`config.mk`:
```
export PLATFORM = asap7
export DESIGN_NAME = cla_adder_pipe
export DESIGN_NICKNAME = d
export VERILOG_FILES = /design/src/rtl/cla_pkg.sv /design/src/rtl/cla_block.sv /design/src/rtl/cla_adder_pipe.sv
export SDC_FILE = /design/constraint.sdc
export NUM_CORES = 1
export LEC_CHECK = 0
export BUFFER_PORTS_ARGS = -buffer_cell BUFx2_ASAP7_75t_R
export CORE_MARGIN = 1
export CORE_UTILIZATION = 48
export CORNER = BC
export DETAILED_ROUTE_END_ITERATION = 16
export HOLD_SLACK_MARGIN = 2.0
export PLACE_DENSITY = 0.82
export SETUP_SLACK_MARGIN = 5.0
export SLEW_MARGIN = 10
export SYNTH_ARGS = -nofsm -noshare
export SYNTH_HDL_FRONTEND = slang
export SYNTH_SLANG_ARGS = --single-unit
```
`constraint.sdc`:
```
# times in ps, capacitances in fF
create_clock -name clk -period 260 [get_ports clk]
set_clock_uncertainty 10 [all_clocks]
set_input_delay 39 -clock clk [delete_from_list [all_inputs] [get_ports clk]]
set_output_delay 39 -clock clk [all_outputs]
set_load 3 [all_outputs]
```
`src/rtl/cla_pkg.sv`:
```
// rtl/cla_pkg.sv - shared constants and configuration helpers for the pipelined CLA adder
package cla_pkg;

    localparam logic CLA_ADD = 1'b0;
    localparam logic CLA_SUB = 1'b1;

    function automatic int cla_nblk(input int width, input int block);
        return width / block;
    endfunction

    function automatic bit cla_cfg_ok(input int width, input int block);
        return (block > 0) && (width >= block) && ((width % block) == 0);
    endfunction

endpackage

```
`src/rtl/cla_block.sv`:
```
// rtl/cla_block.sv - combinational BLOCK-bit generate/propagate lookahead adder
module cla_block #(
    parameter int BLOCK = 4
) (
    input  logic [BLOCK-1:0] a,
    input  logic [BLOCK-1:0] b,
    input  logic             cin,
    output logic [BLOCK-1:0] sum,
    output logic             cout,
    output logic             c_msb_in
);

    logic [BLOCK-1:0] g;
    logic [BLOCK-1:0] p;
    logic [BLOCK:0]   c;

    assign g = a & b;
    assign p = a ^ b;

    // Each carry is the flat sum-of-products over g/p, not a ripple of the previous carry.
    always_comb begin
        logic t;
        logic pp;
        c    = '0;
        c[0] = cin;
        for (int i = 0; i < BLOCK; i++) begin
            t  = g[i];
            pp = p[i];
            for (int j = i - 1; j >= 0; j--) begin
                t  = t | (pp & g[j]);
                pp = pp & p[j];
            end
            c[i+1] = t | (pp & cin);
        end
    end

    assign sum      = p ^ c[BLOCK-1:0];
    assign cout     = c[BLOCK];
    assign c_msb_in = c[BLOCK-1];

endmodule

```
`src/rtl/cla_adder_pipe.sv`:
```
// rtl/cla_adder_pipe.sv - one-block-per-stage pipelined CLA adder/subtractor with valid/ready flow control
// Optional signed-overflow output enabled by CLA_PIPE_OVF_EN.
module cla_adder_pipe
    import cla_pkg::*;
#(
    parameter int WIDTH = 16,
    parameter int BLOCK = 4
) (
    input  logic             clk,
    input  logic             rst,
    input  logic             in_valid,
    output logic             in_ready,
    input  logic [WIDTH-1:0] a,
    input  logic [WIDTH-1:0] b,
    input  logic             cin,
    input  logic             sub,
    output logic             out_valid,
    input  logic             out_ready,
    output logic [WIDTH-1:0] sum,
    output logic             cout
`ifdef CLA_PIPE_OVF_EN
    ,
    output logic             ovf
`endif
);

    localparam int NBLK = cla_nblk(WIDTH, BLOCK);
    localparam int NOPS = (NBLK > 1) ? NBLK - 1 : 1;

    if (!cla_cfg_ok(WIDTH, BLOCK)) begin : g_bad_cfg
        $error("cla_adder_pipe: WIDTH must be a non-zero multiple of BLOCK");
    end

    logic             advance;
    logic [WIDTH-1:0] b_eff;
    logic             cin_eff;

    logic             v_r   [NBLK];
    logic             c_r   [NBLK];
    logic [WIDTH-1:0] sum_r [NBLK];
    logic [WIDTH-1:0] a_r   [NOPS];
    logic [WIDTH-1:0] b_r   [NOPS];

    assign advance  = out_ready || !out_valid;
    assign in_ready = advance;
    assign b_eff    = (sub == CLA_SUB) ? ~b : b;
    assign cin_eff  = (sub == CLA_SUB) ? 1'b1 : cin;

    for (genvar k = 0; k < NBLK; k++) begin : g_stage
        logic [WIDTH-1:0] op_a;
        logic [WIDTH-1:0] op_b;
        logic [WIDTH-1:0] prev_sum;
        logic             stage_cin;
        logic             v_in;
        logic [BLOCK-1:0] blk_sum;
        logic             blk_cout;
        logic             blk_cmsb;

        if (k == 0) begin : g_first
            assign op_a      = a;
            assign op_b      = b_eff;
            assign prev_sum  = '0;
            assign stage_cin = cin_eff;
            assign v_in      = in_valid;
        end else begin : g_next
            assign op_a      = a_r[k-1];
            assign op_b      = b_r[k-1];
            assign prev_sum  = sum_r[k-1];
            assign stage_cin = c_r[k-1];
            assign v_in      = v_r[k-1];
        end

        cla_block #(.BLOCK(BLOCK)) u_blk (
            .a        (op_a[BLOCK-1:0]),
            .b        (op_b[BLOCK-1:0]),
            .cin      (stage_cin),
            .sum      (blk_sum),
            .cout     (blk_cout),
            .c_msb_in (blk_cmsb)
        );

        // Data registers only load on valid so the output holds across bubbles.
        always_ff @(posedge clk) begin
            if (rst) begin
                v_r[k]   <= 1'b0;
                c_r[k]   <= 1'b0;
                sum_r[k] <= '0;
            end else if (advance) begin
                v_r[k] <= v_in;
                if (v_in) begin
                    c_r[k]                      <= blk_cout;
                    sum_r[k]                    <= prev_sum;
                    sum_r[k][k*BLOCK +: BLOCK] <= blk_sum;
                end
            end
        end

        if (k < NBLK - 1) begin : g_skew
            always_ff @(posedge clk) begin
                if (advance && v_in) begin
                    a_r[k] <= op_a >> BLOCK;
                    b_r[k] <= op_b >> BLOCK;
                end
            end
            logic unused_cmsb;
            assign unused_cmsb = blk_cmsb;
        end else begin : g_last
            logic unused_ops;
            assign unused_ops = ^{op_a, op_b};
`ifdef CLA_PIPE_OVF_EN
            logic cmsb_r;
            always_ff @(posedge clk) begin
                if (rst) begin
                    cmsb_r <= 1'b0;
                end else if (advance && v_in) begin
                    cmsb_r <= blk_cmsb;
                end
            end
            assign ovf = cmsb_r ^ c_r[k];
`else
            logic unused_cmsb;
            assign unused_cmsb = blk_cmsb;
`endif
        end
    end

    assign out_valid = v_r[NBLK-1];
    assign sum       = sum_r[NBLK-1];
    assign cout      = c_r[NBLK-1];

endmodule

```
==> metrics, run 1 <==
status=finished, final reports clean; fin nets=between 500 and 600; count of cell types in the netlist=37; top cells by area, synth=DFFHQNx1, NAND2x1, OAI22x1; Post-DRT Antenna Nets=0; H-tree levels=3; cell accounting for the most synthesized area=DFFHQNx1; min-delay src=a[3]; fin. max-slew vios=0; vias in the first global route=about 3500; IO buf count=between 50 and 60; Critical Path Start=v_r[3]; Setup TNS=0 ps; DRT iter0 DRCs=between 60 and 70; area delta synth->final=15.0%; Mapped Area=between 60 and 70 um^2; critical path launch point type=register; unrepaired setup endpoints after global routing=no; first-pass GRT wire length=approximately 1.5 mm; Core Rows=41; Synth Flop Type=DFFHQNx1; Synth Area per Inst=~0.15 um^2; Ys Warns=3; 1st-pass router iterations=3; share of cells above drive strength 1=a little over two fifths; worst hold path type=in2reg; worst r2r src=b_r[0][0]; clk buf depth=2; Core Area=between 100 and 150 um^2; Skew-Pair Late Insertion Delay=roughly 50 ps; design area=roughly 70 um^2; Max Cap Violations=0; Avg WL per Cell=~1.5 um; crit share post-route=about four fifths; Crit Path Max Fanout=11; Cell Area, Placed=~66 um^2; cell count after synthesis=415; DR top layer=M5; setup violators final=0; M2 wire length=about 370 um; DR WL M4=roughly 65 um; CTS tree=done; Max Freq=around 4700 MHz; Power Density=a little over 20000 nW/um^2; Post-CTS Setup Bufs=0; Synth top area share=45.7%; IO Pins=57; slew margin rel.=73.6%; CTS buffer count=9; vias after detailed routing=between 3000 and 4000; Starting Density=between 40 and 50%; Total Routing Usage GR=under 10%; WL M3=approximately 400 um; sequential-to-total area share from yosys stat=a little under half; GP Congestion=just over 0.5; antenna diode instance count=0; CP Capture Type=output port; Req. time, crit path=approximately 210 ps; Worst-Margin Slew=between 80 and 90 ps; Tmin final=between 200 and 250 ps; post-synthesis net count=around 460; DP HPWL=~660 um; VDD IR max=between 7000 and 8000 uV; die footprint=177 um^2; final hold vios=0; vias per inst=6.08; total gr overflow=0; Sink Count=96; asr flop ratio synth=0%; Post-route DRC=0; clk slew on worst S/H paths=between 20 and 25 ps; P_leak=43.6 nW; crit path kind=reg2out; Total Routed Length=just under 900 um; Die Y=between 10 and 15 um; #FFs+latches synth=between 90 and 100; Core Util, Final=approximately 57%; Worst EP arrival=~160 ps; largest net degree at the start of global routing=28; die span in x=between 10 and 15 um; Clk Tree Root Cell=BUFx4
cell usage after synthesis (2+ instances only):
master and count:
BUFx6f 5, OA21x2 22, AOI21x1 18, OR3x1 6, XNOR2x2 12, FAx1 9
AO22x1 2, XOR2x2 15, OR2x2 5, OA22x2 2, AND3x1 2, BUFx2 9
NOR2x1 15, AND2x2 18, OAI21x1 4, INVx1 49, AO21x1 14, BUFx4f 2
OA211x2 22, NAND2x1 41, DFFHQNx1 96, NOR2x2 2, OAI22x1 21, BUFx3 5
MAJx2 7
power by group:
part	total (mW)	switching (mW)	internal, mW
registers	0.704	0.0587	0.645
logic	0.318	0.135	0.183
clock network	0.416	0.207	0.209
per-layer routing:
metal | up-vias | track usage [%]
M1 | 1485 | -
M4 | 34 | 2.69
M5 | 0 | 2.60
M3 | 148 | 12.0
M7 | - | 0
M2 | 1843 | 14.8
M6 | 0 | 0
sequential cells by signal, summed over array words and instances, names as in the netlist:
signal	count
a_r	24
sum_r	40
c_r	4
b_r	24
v_r	4
area by class of cell:
type | count | area, um^2
Sequential cell | 96 | 28.0
Fill cell | 588 | 54.0
Clock inverter | 4 | 0.656
Timing Repair Buffer | 85 | 6.27
Multi-Input combinational cell | 248 | 28.9
Inverter | 50 | 2.29
Tap cell | 82 | 2.39
Clock buffer | 12 | 1.91
per-stage QoR:
stage | setup WS [ps] | cells | hold slack, ps | power (mW)
after floorplan | 8.62 | 415 | 24.3 | 1.00
after global placement | 18.1 | 537 | 25.4 | 1.03
after detailed placement | 13.8 | 537 | 25.4 | 1.04
after CTS | 47.0 | 573 | 2.00 | 1.44
after global routing | 40.7 | 577 | 2.56 | 1.48
final | 47.7 | 577 | 3.51 | 1.44
worst paths after layout:
kind | to | slack [ps] | depth (start not counted)
worst max-delay path | in_ready | 48 | 3
worst min register to register | sum_r[3][8] | 25 | 1
worst min-delay path | c_r[0] | 4 | 4
worst max register to register | sum_r[1][6] | 50 | 7
critical path, cell delays in order (launching register included):
cell	delay [ps]
DFFHQNx1	49
NOR2x2	30
INVx8	13
BUFx2	19
cell usage in the layout (no fill, tap or decap), types with 6 or more instances in the layout:
cell and instances:
XNOR2x2 12, INVx1 49, AND2x2 18, AOI21x1 18, BUFx2 80, AO21x1 14
BUFx4 9, NAND2x1 41, DFFHQNx1 96, OR3x1 6, NOR2x1 15, OA211x2 22
OAI22x1 21, FAx1 9, OA21x2 22, MAJx2 7, XOR2x2 15
logic make-up (layout without fill, tap and decap cells):
kind of cell | after synthesis | in the layout | share of synthesized area [%]
AOI/OAI and AO/OA | 109 | 109 | 21.0
xor gates and xnor gates | 29 | 29 | 7.65
adders and majority gates | 16 | 16 | 4.50
buffers and inverters | 71 | 151 | 7.10
DFF | 96 | 96 | 45.7
and+or+nand+nor | 94 | 94 | 14.0
repair_timing:
item | 4_1_cts | 5_1_grt
endpoints found under the hold margin | 12 | 4
hold buffers | 20 | 4
resized for setup | 0 | 0
No activity file was read; power rests on OpenSTA's default activity.
==> run 2: changes to the inputs <==
--- a/config.mk
+++ b/config.mk
@@ -11,7 +11,7 @@
 export CORNER = BC
 export DETAILED_ROUTE_END_ITERATION = 16
 export HOLD_SLACK_MARGIN = 2.0
-export PLACE_DENSITY = 0.82
+export PLACE_DENSITY = 0.79
 export SETUP_SLACK_MARGIN = 5.0
 export SLEW_MARGIN = 10
 export SYNTH_ARGS = -nofsm -noshare
==> constraint.sdc (replaced) <==
# times in ps, capacitances in fF
create_clock -name clk -period 200 [get_ports clk]
set_clock_uncertainty 10 [all_clocks]
set_input_delay 30 -clock clk [delete_from_list [all_inputs] [get_ports clk]]
set_output_delay 30 -clock clk [all_outputs]
set_load 3 [all_outputs]
==> run 2 against run 1 <==
Against the previous run: non-clock buffer count rose by 40; hold slack improved by 0.066 ps; via count rose by 4.5%; combinational power rose by 43%; global-route usage rose by 0.21 points; cell area rose by 5.0%; wire length rose by 3.0%; register-to-register slack got worse by 44 ps; sequential share of layout area fell by 1.9 points; cell count rose by 6.9%; utilization rose by 2.8 points; sequential power rose by 30%; critical endpoint is now sum_r[1][6]; largest power group unchanged.
==> metrics, run 2 (synthesized netlist as in run 1, its figures left out) <==
clock network fraction of design power=28.7% (was 28.9%); Total Routed Length=892 um (was 866 um); Gate power share=23.7% (was 22.1%); clk buf depth=2 (unchanged); CTS tree=done (unchanged); P_leak=46.8 nW (was 43.6 nW); Core Rows=41 (unchanged); setup violators final=0 (unchanged); slew margin rel.=80.8% (was 73.6%); IO buf count=56 (unchanged); worst hold path type=in2reg (unchanged); Design Power=1.92 mW (was 1.44 mW); Tmin final=194 ps; vias after detailed routing=3668 (was 3510); die footprint=177 um^2 (unchanged); crit share post-route=a little over nine tenths; dpl cells=556 (was 537); clk slew on worst S/H paths=20 ps (was 22 ps); Slowest-stage cell, CP=DFFHQNx1 (unchanged); die span in x=13.3 um (unchanged); internal power=1.41 mW (was 1.04 mW); share of cells above drive strength 1=48.2% (was 43.2%); Sink Count=96 (unchanged); Net Sw Frac=26.4% (was 27.9%); most common cell after layout, fill and taps aside=BUFx2 (was DFFHQNx1); Max Freq=around 5200 MHz; area of the multi-input gates=28.9 um^2 (unchanged); 1st-pass router iterations=4 (was 3); antenna diode instance count=0 (unchanged); cells along the critical path=INVx2, FAx1, FAx1, XOR2x2, XNOR2x2, NAND2x1, OA211x2 (was NOR2x2, INVx8, BUFx2); Post-DRT Antenna Nets=0 (unchanged); Die Y=13.3 um (unchanged); switching pwr=0.506 mW (was 0.401 mW); post-layout worst setup margin=6.06 ps (was 47.7 ps); CTS buffer count=9 (unchanged); Skew-Pair Late Insertion Delay=49 ps (was 50 ps); design area=73.9 um^2 (was 70.4 um^2); largest net degree at the start of global routing=24 (was 28); DP HPWL=690 um (was 665 um); Reg area=28.0 um^2 (unchanged); H-tree levels=3 (unchanged); GP Congestion=0.520 (was 0.517); status=finished, final reports clean (unchanged); WL M3=424 um (was 401 um); max reg flops=40 (unchanged); Max Cap Violations=0 (unchanged); Worst-Margin Slew=61.4 ps (was 84.6 ps); Post-route DRC=0 (unchanged); VDD IR max=11200 uV (was 7760 uV); Biggest register=sum_r (unchanged); vias per inst=5.94 (was 6.08); first-pass GRT wire length=1.57 mm (was 1.53 mm); area delta synth->final=20.7% (was 15.0%); unrepaired setup endpoints after global routing=yes (was no); Clk Tree Root Cell=BUFx4 (unchanged); DRT iter0 DRCs=141 (was 64); DR WL M4=57 um (was 65 um); Total Routing Usage GR=6.69% (was 6.48%); fin. max-slew vios=0 (unchanged); pre-CTS setup slack=-8.66 ps (was 13.8 ps); Worst EP arrival=226 ps (was 163 ps); Cell Area, Placed=68.0 um^2 (was 66.1 um^2); Crit Path Max Fanout=2 (was 11); Seq pwr share=47.6% (was 49.0%); final hold vios=0 (unchanged); Starting Density=49.2% (unchanged); IO Pins=57 (unchanged); Req. time, crit path=232 ps (was 211 ps); critical path launch point type=register (unchanged); Power Density=26000 nW/um^2 (was 20400 nW/um^2); filler instances=574 (was 588); vias in the first global route=3659 (was 3450); Core Area=124 um^2 (unchanged); total gr overflow=0 (unchanged); M2 wire length=371 um (was 365 um); biggest registers after layout=sum_r (40), a_r (24), b_r (24) (unchanged); Slowest Stage Delay on Critical Path=43 ps (was 49 ps); Finished Layout Cells=617 (was 577); Avg WL per Cell=1.45 um (was 1.50 um); most frequent CP cell=FAx1; crit path kind=reg2reg (was reg2out); most frequent cells in the layout=BUFx2, DFFHQNx1, INVx1 (was DFFHQNx1, BUFx2, INVx1); CP Capture Type=register (was output port); fin nets=577 (was 537)
[run 2: cell types whose count changed in the layout (fill, tap and decap cells not counted), sizes merged]
cell and delta:
BUF +43, INV -2, CKINVDC -1
[run 2: repair_timing]
action,4_1_cts,5_1_grt
setup buffers,2,3
endpoints found under the setup margin,2,4
pin swaps,2,5
hold buffers,40,0
gates resized for setup,1,3
endpoints found under the hold margin,29,0
[run 2: path summary, 6_finish.rpt]
path                    start     endpoint  slack (ps)  cells past startpoint
setup / recovery    a_r[0][0]  sum_r[1][6]           6                      7
hold / removal           b[3]       c_r[0]           4                      4
setup reg to reg    a_r[0][0]  sum_r[1][6]           6                      7
hold reg to reg   sum_r[2][4]  sum_r[3][4]          25                      1
[run 2: layer usage]
layer | global-route usage [%] | vias to the layer above | part of all wire (%)
M1 | - | 1565 | -
M2 | 15.0 | 1947 | 42
M3 | 12.8 | 119 | 48
M4 | 2.15 | 37 | 6.4
M5 | 3.04 | 0 | 4.3
M6 | 0 | 0 | 0
M7 | 0 | - | 0
[run 2: final cells by class]
class                           count  area share (%)
Sequential cell                    96            37.9
Inverter                           50            3.18
Tap cell                           82            3.24
Clock inverter                      1           0.138
Multi-Input combinational cell    248            39.1
Clock buffer                       15            3.16
Timing Repair Buffer              125            13.3
[run 2: power groups by stage]
stage / logic (mW) / registers [mW] / clock network, mW
2_1_floorplan: 0.369 / 0.936 / 0
3_3_place_gp: 0.423 / 0.939 / 0
3_5_place_dp: 0.431 / 0.942 / 0
4_1_cts: 0.449 / 0.914 / 0.555
5_1_grt: 0.476 / 0.920 / 0.577
6_report: 0.454 / 0.913 / 0.551
[run 2: worst max-delay path: cells and delay by family (launching register included)]
kind / cells / cell delay [ps]
DFF: 1 / 43
and+or+nand+nor: 1 / 7
AOI/OAI and AO/OA: 1 / 20
buffers and inverters: 1 / 12
adders and majority gates: 2 / 42
xor gates and xnor gates: 2 / 54
[run 2: metrics by stage]
step | hold slack [ps] | utilization, % | setup TNS [ps]
floorplan | 23.6 | - | -63.8
global placement | 25.3 | 54.7 | -5.25
detailed placement | 25.2 | 54.7 | -12.8
CTS | 2.12 | 59.2 | 0
global route | 2.36 | 59.4 | 0
finish | 3.57 | 59.4 | 0
==> run 3: changes to the inputs <==
--- a/config.mk
+++ b/config.mk
@@ -16,4 +16,6 @@
 export SLEW_MARGIN = 10
 export SYNTH_ARGS = -nofsm -noshare
 export SYNTH_HDL_FRONTEND = slang
+export SYNTH_HIERARCHICAL = 1
+export SYNTH_MINIMUM_KEEP_SIZE = 0
 export SYNTH_SLANG_ARGS = --single-unit
==> run 3 against run 2 <==
Against the previous run: critical path depth increased by 1; clock power about the same; sequential cell count unchanged; die area increased by 6.9%; non-clock buffer count decreased by 4; synthesized cell count increased by 16%; via count increased by 14%; setup slack got worse by 1.3 ps; count of clock-buffer cells in the layout unchanged; combinational power increased by 32%; sequential power decreased by 0.8%; register-to-register slack about the same; largest power group unchanged; highest routed layer unchanged.
==> metrics, run 3 <==
biggest registers after layout=sum_r (40), a_r (24), b_r (24) (unchanged); dpl cells=619 (was 556); unrepaired setup endpoints after global routing=yes (unchanged); CP Capture Type=register (unchanged); Synth Area per Inst=0.137 um^2 (was 0.147 um^2); DP HPWL=754 um (was 690 um); R2R cell count=8 (was 7); P_leak=50.5 nW (was 46.8 nW); DRT iter0 DRCs=95 (was 141); vias per inst=6.17 (was 5.94); Starting Density=48.9% (was 49.2%); filler instances=676 (was 574); sequential-to-total area share from yosys stat=42.3% (was 45.7%); crit path kind=reg2reg (unchanged); Reg area=28.0 um^2 (about the same); Simple-Gate Fraction of Synth Area=10.2% (was 14.0%); Tmin final=195 ps (was 194 ps); asr flop ratio synth=0% (unchanged); total gr overflow=0 (unchanged); Worst-Margin Slew=70.7 ps (was 61.4 ps); 1st-pass router iterations=3 (was 4); Biggest register=sum_r (unchanged); Synth top area share=42.3% (was 45.7%); largest family of logic cells by synthesized area=compound AO/OA/AOI/OAI gates (unchanged); Setup TNS=0 ps (unchanged); Core Rows=43 (was 41); status=finished, final reports clean (unchanged); Avg WL per Cell=1.48 um (was 1.45 um); Total Routed Length=996 um (was 892 um); VDD IR max=8010 uV (was 11200 uV); Core Area=135 um^2 (was 124 um^2); Post-DRT Antenna Nets=0 (unchanged); CTS buffer count=9 (unchanged); area delta synth->final=18.3% (was 20.7%); crit share post-route=97.6% (was 97.0%); area of the multi-input gates=31.9 um^2 (was 28.9 um^2); fin. max-slew vios=0 (unchanged); IO Pins=57 (unchanged); CTS tree=done (unchanged); post-synthesis net count=529 (was 462); IO buf count=56 (unchanged); Ys Warns=38 (was 3); most common cell after layout, fill and taps aside=DFFHQNx1 (was BUFx2); first-pass GRT wire length=1.72 mm (was 1.57 mm); Design Power=2.06 mW (was 1.92 mW); Hold Path Depth=4 (unchanged); final hold vios=0 (unchanged); post-synthesis compound-gate area fraction=23.5% (was 21.0%); post-synthesis xor/xnor area fraction=8.81% (was 7.65%); Skew-Pair Late Insertion Delay=49 ps (about the same); top-count cell post-synth=DFFHQNx1 (unchanged); Worst EP arrival=235 ps (was 226 ps); Total Routing Usage GR=6.82% (was 6.69%); cell accounting for the most synthesized area=DFFHQNx1 (unchanged); Cell Area, Placed=72.6 um^2 (was 68.0 um^2); Max Cap Violations=0 (unchanged); critical path launch point type=register (unchanged); die span in x=13.7 um (was 13.3 um); Crit Path Max Fanout=2 (unchanged); most frequent cells in the layout=DFFHQNx1, BUFx2, INVx1 (was BUFx2, DFFHQNx1, INVx1); antenna diode instance count=0 (unchanged); adder-cell share of the synthesized area=5.64% (was 4.50%); max reg flops=40 (unchanged); count of cell types in the netlist=28 (was 37); Mapped Area=66.2 um^2 (was 61.2 um^2); vias in the first global route=3984 (was 3659); GP Congestion=0.519 (was 0.520); vias after detailed routing=4165 (was 3668); fin nets=630 (was 577); Post-route DRC=0 (unchanged); die footprint=189 um^2 (was 177 um^2); clk buf depth=2 (unchanged); Sink Count=96 (unchanged); share of cells above drive strength 1=49.2% (was 48.2%); largest net degree at the start of global routing=30 (was 24); clk slew on worst S/H paths=21 ps (was 20 ps); cell count after synthesis=483 (was 415); Power Density=26300 nW/um^2 (was 26000 nW/um^2); design area=78.3 um^2 (was 73.9 um^2); slew margin rel.=77.9% (was 80.8%); #FFs+latches synth=96 (unchanged); H-tree levels=3 (unchanged); Finished Layout Cells=675 (was 617); Synth Flop Type=DFFHQNx1 (unchanged); Req. time, crit path=240 ps (was 232 ps); setup violators final=0 (unchanged); Clk Tree Root Cell=BUFx4 (unchanged); Max Freq=5120 MHz (was 5160 MHz); Die Y=13.7 um (was 13.3 um); top cells by area, synth=DFFHQNx1, OA21x2, OA211x2 (was DFFHQNx1, NAND2x1, OAI22x1); top post-synthesis cells by count=DFFHQNx1, INVx1, OA21x2, OA211x2, OR3x1 (was DFFHQNx1, INVx1, NAND2x1, OA211x2, OA21x2); Final Hold Slack=5.57 ps (was 3.57 ps); worst hold path type=in2reg (unchanged)
run 3: cell types whose count changed in the layout (fill, tap and decap cells not counted), moves of 9 or more:
cell | before | now
AND2x2 | 18 | 5
BUFx2 | 97 | 88
INVx1 | 45 | 74
MAJx2 | 7 | 16
NAND2x1 | 41 | 18
OA211x2 | 22 | 35
OA21x2 | 22 | 45
OAI22x1 | 21 | 0
OR3x1 | 6 | 29
XOR2x2 | 15 | 24
run 3: routing by layer:
layer	up-vias	GRT usage [%]	wire length [um]	share of wire [%]
M2	2219	14.9	410	41
M3	153	13.5	488	49
M5	0	2.63	31	3.1
M1	1761	-	-	-
M4	32	2.29	66	6.6
M6	0	0	0	0
M7	-	0	0	0
run 3: final timing paths:
path                                 start  slack (ps)      endpoint
worst min register to register  b_r[0][17]          24    b_r[0][21]
worst max-delay path                c_r[0]           5  sum_r[0][23]
worst min-delay path                  a[5]           6     a_r[0][1]
worst max register to register      c_r[0]           5  sum_r[0][23]
run 3: stage by stage:
stage / util (%) / setup WS, ps
CTS: 57.7 / 3.37
global placement: 53.6 / -3.90
floorplan: - / -9.02
finish: 57.8 / 4.72
global route: 57.8 / 0.126
detailed placement: 53.6 / -6.66
run 3: cells by family after synthesis:
logic type	Yosys count
adder cells (fa/ha/maj)	24
AND/OR/NAND/NOR	75
buffers and inverters	114
flip-flops	96
XOR/XNOR	36
AO/OA/AOI/OAI	138
run 3: layout make-up:
cell class | count | area share (%)
Clock inverter | 1 | 0.130
Sequential cell | 96 | 35.8
Multi-Input combinational cell | 273 | 40.7
Clock buffer | 15 | 2.92
Tap cell | 86 | 3.20
Inverter | 83 | 4.80
Timing Repair Buffer | 121 | 12.5
run 3: where the power goes:
part	internal [mW]	leakage (nW)	switching [mW]
registers	0.850	14.9	0.0564
clock network	0.303	2.08	0.246
logic	0.343	33.5	0.259
run 3: what timing repair did:
item / 4_1_cts / 5_1_grt
pin swaps: 1 / 1
setup buffers: 5 / 1
gates cloned: 1 / 0
hold endpoints to repair: 32 / 0
resized for setup: 4 / 3
hold buffers: 33 / 0
endpoints found under the setup margin: 8 / 7
run 3: critical path: stages (launching register included):
cell and delay, ps:
DFFHQNx1 45, INVx2 10, FAx1 20, INVx1 11
MAJx2 21, MAJx2 21, XNOR2x1 15, OR3x1 19
OA211x2 25
